--- config.mk ---
export PLATFORM = ihp-sg13g2
export DESIGN_NAME = chacha_stream_ctrl
export DESIGN_NICKNAME = d
export VERILOG_FILES = /design/src/rtl/chacha_stream_ctrl.sv
export SDC_FILE = /design/constraint.sdc
export NUM_CORES = 2
export LEC_CHECK = 0
export BUFFER_PORTS_ARGS = -buffer_cell sg13g2_buf_2
export CORE_AREA = 18 18 623 626
export DETAILED_ROUTE_END_ITERATION = 8
export DIE_AREA = 0 0 641 644
export PLACE_DENSITY = 0.45
export SYNTH_ARGS = -nofsm -noshare
export SYNTH_HDL_FRONTEND = slang
export SYNTH_SLANG_ARGS = --single-unit
--- constraint.sdc ---
create_clock -name clk -period 1.5 [get_ports clk]
set_clock_uncertainty 0.1 [all_clocks]
set_input_delay 0.3 -clock clk [delete_from_list [all_inputs] [get_ports clk]]
set_output_delay 0.3 -clock clk [all_outputs]
set_load 0.005 [all_outputs]
--- src/rtl/chacha_stream_ctrl.sv ---
// Multi-block keystream sequencer in front of chacha_core: one init, then next pulses, blocks out over valid/ready.
// Optional watchdog on the core wait states is enabled by defining CHACHA_CTRL_TIMEOUT_EN.
module chacha_stream_ctrl #(
  parameter int unsigned NB_W    = 16,
  parameter int unsigned ROUNDS  = 20,
  parameter int unsigned TMO_CYC = 256
) (
  input  logic              clk,
  input  logic              reset_n,
  input  logic              start,
  input  logic              abort,
  input  logic [255:0]      key_in,
  input  logic [63:0]       iv_in,
  input  logic [63:0]       ctr_in,
  input  logic [NB_W-1:0]   num_blocks,
  output logic              busy,
  output logic              done,
  output logic              ctr_wrap,
  output logic              err_timeout,
  output logic [511:0]      ks_data,
  output logic [63:0]       ks_ctr,
  output logic              ks_valid,
  input  logic              ks_ready,
  output logic              core_init,
  output logic              core_next,
  output logic [255:0]      core_key,
  output logic [63:0]       core_iv,
  output logic [63:0]       core_ctr,
  output logic              core_keylen,
  output logic [4:0]        core_rounds,
  input  logic              core_ready,
  input  logic              core_data_out_valid,
  input  logic [511:0]      core_data_out
);

  localparam int unsigned CTR_W  = 64;
  localparam int unsigned RND_W  = 5;
  localparam int unsigned WD_W   = 16;

  typedef enum logic [2:0] {
    S_IDLE,
    S_ISSUE,
    S_WLO,
    S_WHI,
    S_HOLD
  } state_t;

  state_t            state;
  logic [NB_W-1:0]   left;
  logic [CTR_W-1:0]  cur_ctr;
  logic              first;
  logic              capture_c;
  logic              wd_hit_c;

  assign core_keylen = 1'b1;
  assign core_rounds = RND_W'(ROUNDS);

  assign capture_c = (state == S_WHI) && core_ready && core_data_out_valid;

`ifdef CHACHA_CTRL_TIMEOUT_EN
  logic [WD_W-1:0] wdog;

  // Counts cycles spent waiting on the core for the current block; HOLD is never counted.
  assign wd_hit_c = ((state == S_WLO) || (state == S_WHI)) && !capture_c &&
                    (wdog == WD_W'(TMO_CYC - 1));

  always_ff @(posedge clk) begin
    if (!reset_n) begin
      wdog        <= '0;
      err_timeout <= 1'b0;
    end else begin
      err_timeout <= wd_hit_c && !abort;
      if ((state == S_WLO) || (state == S_WHI)) begin
        wdog <= wdog + WD_W'(1);
      end else begin
        wdog <= '0;
      end
    end
  end
`else
  assign wd_hit_c    = 1'b0;
  assign err_timeout = 1'b0;
`endif

  // Job sequencer; abort overrides every state, reset overrides abort.
  always_ff @(posedge clk) begin
    if (!reset_n) begin
      state     <= S_IDLE;
      busy      <= 1'b0;
      done      <= 1'b0;
      ctr_wrap  <= 1'b0;
      ks_data   <= '0;
      ks_ctr    <= '0;
      ks_valid  <= 1'b0;
      core_init <= 1'b0;
      core_next <= 1'b0;
      core_key  <= '0;
      core_iv   <= '0;
      core_ctr  <= '0;
      left      <= '0;
      cur_ctr   <= '0;
      first     <= 1'b0;
    end else begin
      done      <= 1'b0;
      core_init <= 1'b0;
      core_next <= 1'b0;
      if (abort) begin
        state    <= S_IDLE;
        busy     <= 1'b0;
        ks_valid <= 1'b0;
      end else begin
        unique case (state)
          S_IDLE: begin
            if (start) begin
              if (num_blocks == '0) begin
                done <= 1'b1;
              end else if (core_ready) begin
                core_key <= key_in;
                core_iv  <= iv_in;
                core_ctr <= ctr_in;
                cur_ctr  <= ctr_in;
                left     <= num_blocks;
                first    <= 1'b1;
                ctr_wrap <= 1'b0;
                busy     <= 1'b1;
                state    <= S_ISSUE;
              end
            end
          end
          S_ISSUE: begin
            if (core_ready) begin
              core_init <= first;
              core_next <= !first;
              first     <= 1'b0;
              state     <= S_WLO;
            end
          end
          S_WLO: begin
            // A valid still high from the previous block must not be taken; wait for the core to go busy.
            if (wd_hit_c) begin
              busy  <= 1'b0;
              state <= S_IDLE;
            end else if (!core_ready) begin
              state <= S_WHI;
            end
          end
          S_WHI: begin
            if (capture_c) begin
              ks_data  <= core_data_out;
              ks_ctr   <= cur_ctr;
              ks_valid <= 1'b1;
              state    <= S_HOLD;
            end else if (wd_hit_c) begin
              busy  <= 1'b0;
              state <= S_IDLE;
            end
          end
          S_HOLD: begin
            if (ks_ready) begin
              ks_valid <= 1'b0;
              left     <= left - NB_W'(1);
              cur_ctr  <= cur_ctr + CTR_W'(1);
              if (&cur_ctr) begin
                ctr_wrap <= 1'b1;
              end
              if (left == NB_W'(1)) begin
                done  <= 1'b1;
                busy  <= 1'b0;
                state <= S_IDLE;
              end else begin
                state <= S_ISSUE;
              end
            end
          end
          default: begin
            busy  <= 1'b0;
            state <= S_IDLE;
          end
        endcase
      end
    end
  end

endmodule

Word-level counts from Yosys, hierarchy flattened
Index checks and enable logic that the tools add are counted.
- logic and storage cells: 97
- input bits: 919
- flip-flop bits (word level): 1050
- output and inout bits: 973
- add/subtract/negate cells: 2
- bitwise gates (word level): 6
- equality and inequality tests: 14
- reductions and logical operators: 20
- multiplexer cells: 40
- operators by type and width (cell ; count):
    $mux 64 ; 4
    $pmux 64 s2 ; 1
    $add 64x1->64 const B ; 1
    $mux 16 ; 4
    $reduce_and 64->1 ; 1
    $pmux 16 s2 ; 1
    $mux 3 ; 7
    $ne 2x2->1 const B ; 9
    $reduce_and 6->1 ; 3
    $mux 1 ; 17
    $eq 16x1->1 const B ; 1
    $logic_not 16->1 ; 1
    $sub 16x1->16 const B ; 1
    $pmux 3 s5 ; 1
    $reduce_and 7->1 ; 2
    $pmux 1 s2 ; 4
    $eq 3x2->1 const B ; 2
    $not 1->1 ; 6
    $reduce_and 3->1 ; 2
    $reduce_bool 2->1 ; 3
    $reduce_and 5->1 ; 1
    $reduce_or 4->1 ; 1
    $eq 3x1->1 const B ; 1
    $eq 3x3->1 const B ; 1
    6 further kinds ; 7

Depth between registers and ports, before layout
- depth after elaboration: 5
- gate-level depth with buffers: 12
- depth with buffers taken out: 6

Least setup slack after synthesis
No wires, ideal clock.
- kind: register to register
- start: register cur_ctr[3]
- end: register cur_ctr[62]
- data required time: 1.274 ns
- library setup time: 0.126 ns
- data arrival time: 1.348 ns
- cell stages (with the launch flop): 11
- path slack: -0.075 ns
- path through: dfrbpq_1 -> buf_8 -> and4_1 -> buf_2 -> and4_1 -> buf_8 -> nand4_1 -> buf_4 -> nor4_1 -> mux2_1 -> a21oi_1
- cells in the longest elaborated chain, start to end: 3
- ends and longest elaborated chain (what ; RTL line ; text):
    start, declared ; 50 ; logic [CTR_W-1:0] cur_ctr;
    start signal, assigned ; 121 ; cur_ctr <= ctr_in;
    start signal, assigned ; 162 ; cur_ctr <= cur_ctr + CTR_W'(1);
    $add 64x1->64 ; 162 ;
    $mux 64 ; 159 ; if (ks_ready) begin
    $pmux 64 s2 ; 112 ; unique case (state)
Every way passes these cells. The select of a mux whose other input is x is not followed.
A chain may end at the register's enable or synchronous reset.

Worst setup path in the final report
- start: input port start
- end: register cur_ctr[58]
- cells in the longest elaborated chain, start to end: 2
- ends and longest elaborated chain (what ; RTL line ; text):
    start, declared ; 10 ; input logic start,
    $ne 2x2->1 (no source line) ; n/a ;
    $reduce_and 6->1 (no source line) ; n/a ;
Every way passes these cells.

==> impl_metrics.json <==
{
  "wl_per_cell_um": 40.14,
  "max_slew_margin_pct": 87.03,
  "hold_viol": 0,
  "syn-cell-area_mm2": 0.08741,
  "firstDrtPassIters": 5,
  "path_class": "input pin to register",
  "p_comb_share_pct": 7.9,
  "cellPowerDensity_mw_per_mm2": 465.1,
  "num_io_pins": 1892,
  "clock_latency_ps": 460,
  "clock_sinks": 1050,
  "hold-worst-slack_ps": 150.7,
  "grt_overflow_total": 0,
  "via_per_inst": 5.485,
  "initial_core_util_pct": 23.91,
  "mostFrequentLayoutCell": "buf_2",
  "p_sw_mw": 12.50,
  "multi_input_area_mm2": 0.03385,
  "track_usage_pct": 11.64,
  "crit_slowest_cell": "dlygate4sd3_1",
  "fillers": 22120,
  "r2r_slack_ps": -130,
  "drive_gt1_share_pct": 36.88,
  "ys_seq_area_share_pct": 58.85,
  "report.power.total_mw": 72.12,
  "maxCapViolCount": 0,
  "grt_start_max_net_pins": 17,
  "synthTopCellsByArea": "dfrbpq_1 59%, nand2_1 12%, a21oi_1 11%",
  "drv_slew": 0,
  "drt_iter0_markers": 3481,
  "crit_fanout": 7,
  "cts_tree": "done",
  "cts_inserted_buffers": 181,
  "status": "complete, but fails checks",
  "rows": 160,
  "dieWidth_um": 641,
  "grt_pass1_wl_um": 522300,
  "min_period_ps": 1733,
  "layout_common_cells": "2012 x buf_2, 1053 x tiehi, 1049 x dfrbpq_1, 913 x dlygate4sd3_1, 909 x nand2_1",
  "hold_start": "first$_SDFFE_PN0P_",
  "crit_path_max_incr_delay_ps": 410,
  "setup_tns_ps": -56900,
  "post-synth-top-area-fraction_pct": 58.85,
  "syn_inst": 5140,
  "seq_area_mm2": 0.05144,
  "die_y_um": 644,
  "crit_chain": "dlygate4sd3_1 > buf_2 > nand3b_1 > buf_1 > a21o_1 > buf_2 > a21o_2 > buf_8 > buf_8 > and2_1 > a221oi_1 > a21oi_1",
  "clock_path_buffers": 4,
  "synth.largest_area_cell": "dfrbpq_1",
  "yosysWarnings": 1,
  "r2r_cells": 10,
  "placed_cells": 8547,
  "synth_seq_cells": 1050,
  "min_path_cells": 1,
  "finalWorstSetupSlack_ps": -232.8,
  "drc": 0,
  "critical_path.endpoint_type": "register",
  "critPathBufInv": 6,
  "dieArea_mm2": 0.4128,
  "fmax_mhz": 577.1,
  "final_nets": 10680,
  "ir_worst_vdd_mv": 12.69,
  "dpl_worst_slack_ps": -853.3,
  "instances_no_fill": 9769,
  "syn_avg_cell_area_um2": 17.01,
  "grt_pass1_vias": 56270,
  "finalCritPeriodShare_pct": 115.5,
  "p_clk_share_pct": 38.5,
  "p_leak_nw": 14540,
  "core_mm2": 0.3655,
  "hold_class": "register to register",
  "postPlaceCellArea_mm2": 0.1175,
  "cp.arrival_ps": 1950,
  "violations": "max-fanout violations, negative setup slack",
  "fin_area_mm2": 0.1551,
  "place_hpwl_um": 325500,
  "worstSetupStartpointType": "input pin",
  "clock-root-buffer": "buf_16",
  "fin_util_pct": 42.42,
  "wirelength_um": 392100,
  "rsz0062_at_grt": "yes",
  "timing.final.setup_violations": 834,
  "worst_pin_slew_ps": 325.1,
  "p_sw_share_pct": 17.34,
  "io_buffer_count": 1884,
  "taps": 0,
  "vias": 53580,
  "r2r_end": "cur_ctr[46]$_SDFFE_PN0P_",
  "fanout_violations": 1,
  "drtAntennaViolNets": 0,
  "h-tree-depth": 5,
  "cp.required_ps": 1720,
  "worstReg2RegStart": "cur_ctr[10]$_SDFFE_PN0P_",
  "critPathTopFamily": "buffers and inverters",
  "min_to": "core_next$_SDFF_PP0_",
  "path_clk_slew_ps": 20,
  "area.growth.synth_to_final_pct": 77.40,
  "place_congestion": 0.6585,
  "synth.distinct_cells": 34,
  "antenna_found_initial": 17,
  "pwr-share-seq_pct": 53.6,
  "intPower_mw": 59.60
}
registers in the layout (all words and copies together), names as in the netlist, 3 cells and up:
signal    cells
core_key    256
cur_ctr      64
state         3
core_ctr     64
ks_ctr       64
core_iv      64
ks_data     512
left         16
Yosys cell counts:
cell type / instances
or2_2: 1
or3_1: 3
inv_1: 29
buf_2: 171
nand2b_1: 18
nor2_1: 62
dfrbpq_1: 1050
buf_4: 45
o21ai_1: 674
nand4_1: 29
or4_1: 4
nor4_1: 32
a22oi_1: 43
tielo: 1
nor2b_1: 4
a21o_1: 22
a221oi_1: 18
and2_1: 35
or3_2: 1
tiehi: 1
a21oi_1: 1027
nor3_1: 34
nand3_1: 35
buf_8: 71
buf_16: 3
and4_1: 14
nand2_1: 1404
or2_1: 5
nor4_2: 7
mux2_1: 9
nor3_2: 4
and3_1: 11
nand3b_1: 4
buf_1: 269
worst reg2reg max path, stage delays in order, from the launching register on:
cell      delay [ps]
dfrbpq_1         190
and4_1           220
nand4_1          200
buf_4            160
nor4_2           160
buf_2            140
buf_2             90
buf_8             70
nand2_2           50
or3_1            140
nand3_1           40
what timing repair did:
action | in CTS | in global routing
gates resized for setup | 632 | 1002
hold endpoints to repair | 977 | 0
endpoints found under the setup margin | 1036 | 1036
hold buffers | 913 | 0
setup buffers | 46 | 97
pin swaps | 228 | 357
area by class of cell:
class                   instances  area share [%]
inverters                      29          0.1018
repair buffers               3944           34.49
multi-input cells            3500           21.83
clock buffers                 187           5.442
tie cells                    1057           4.947
flip-flops and latches       1050           33.17
diodes                          2        0.007021
routing by layer:
layer / vias up / GRT usage [%] / routed length [um]
Metal1: 26450 / - / -
Metal2: 25710 / 24.87 / 183200
Metal3: 1374 / 21.62 / 197600
Metal4: 55 / 0.2407 / 10450
Metal5: - / 0.04359 / 833
logic make-up after synthesis:
kind of cell / synth area share (%)
compound gates: 18.81
simple gates: 15.13
flops: 58.85
buf+inv: 7.008
mux: 0.1868
other cells: 0.01661
power by group through the flow:
stage	sequential [mW]	clock [mW]	combinational [mW]
finish	38.6	27.8	5.71
global route	38.6	29.1	6.07
CTS	38.6	28.0	5.21
detailed placement	38.9	0	3.38
global placement	38.9	0	3.39
floorplan	38.9	0	1.25
how the worst max path moves through the flow:
stage	start	end	slack (ps)	cells after the start
global placement	num_blocks[10]	core_key[210]$_SDFFE_PN0P_	-860	12
finish	start	cur_ctr[58]$_SDFFE_PN0P_	-230	12
floorplan	cur_ctr[3]$_SDFFE_PN0P_	ctr_wrap$_SDFFE_PN0P_	-40	11
detailed placement	num_blocks[6]	core_key[110]$_SDFFE_PN0P_	-850	13
CTS	cur_ctr[0]$_SDFFE_PN0P_	cur_ctr[52]$_SDFFE_PN0P_	-220	8
global route	cur_ctr[0]$_SDFFE_PN0P_	cur_ctr[47]$_SDFFE_PN0P_	-280	9
Power figures use the tool's default switching activity.
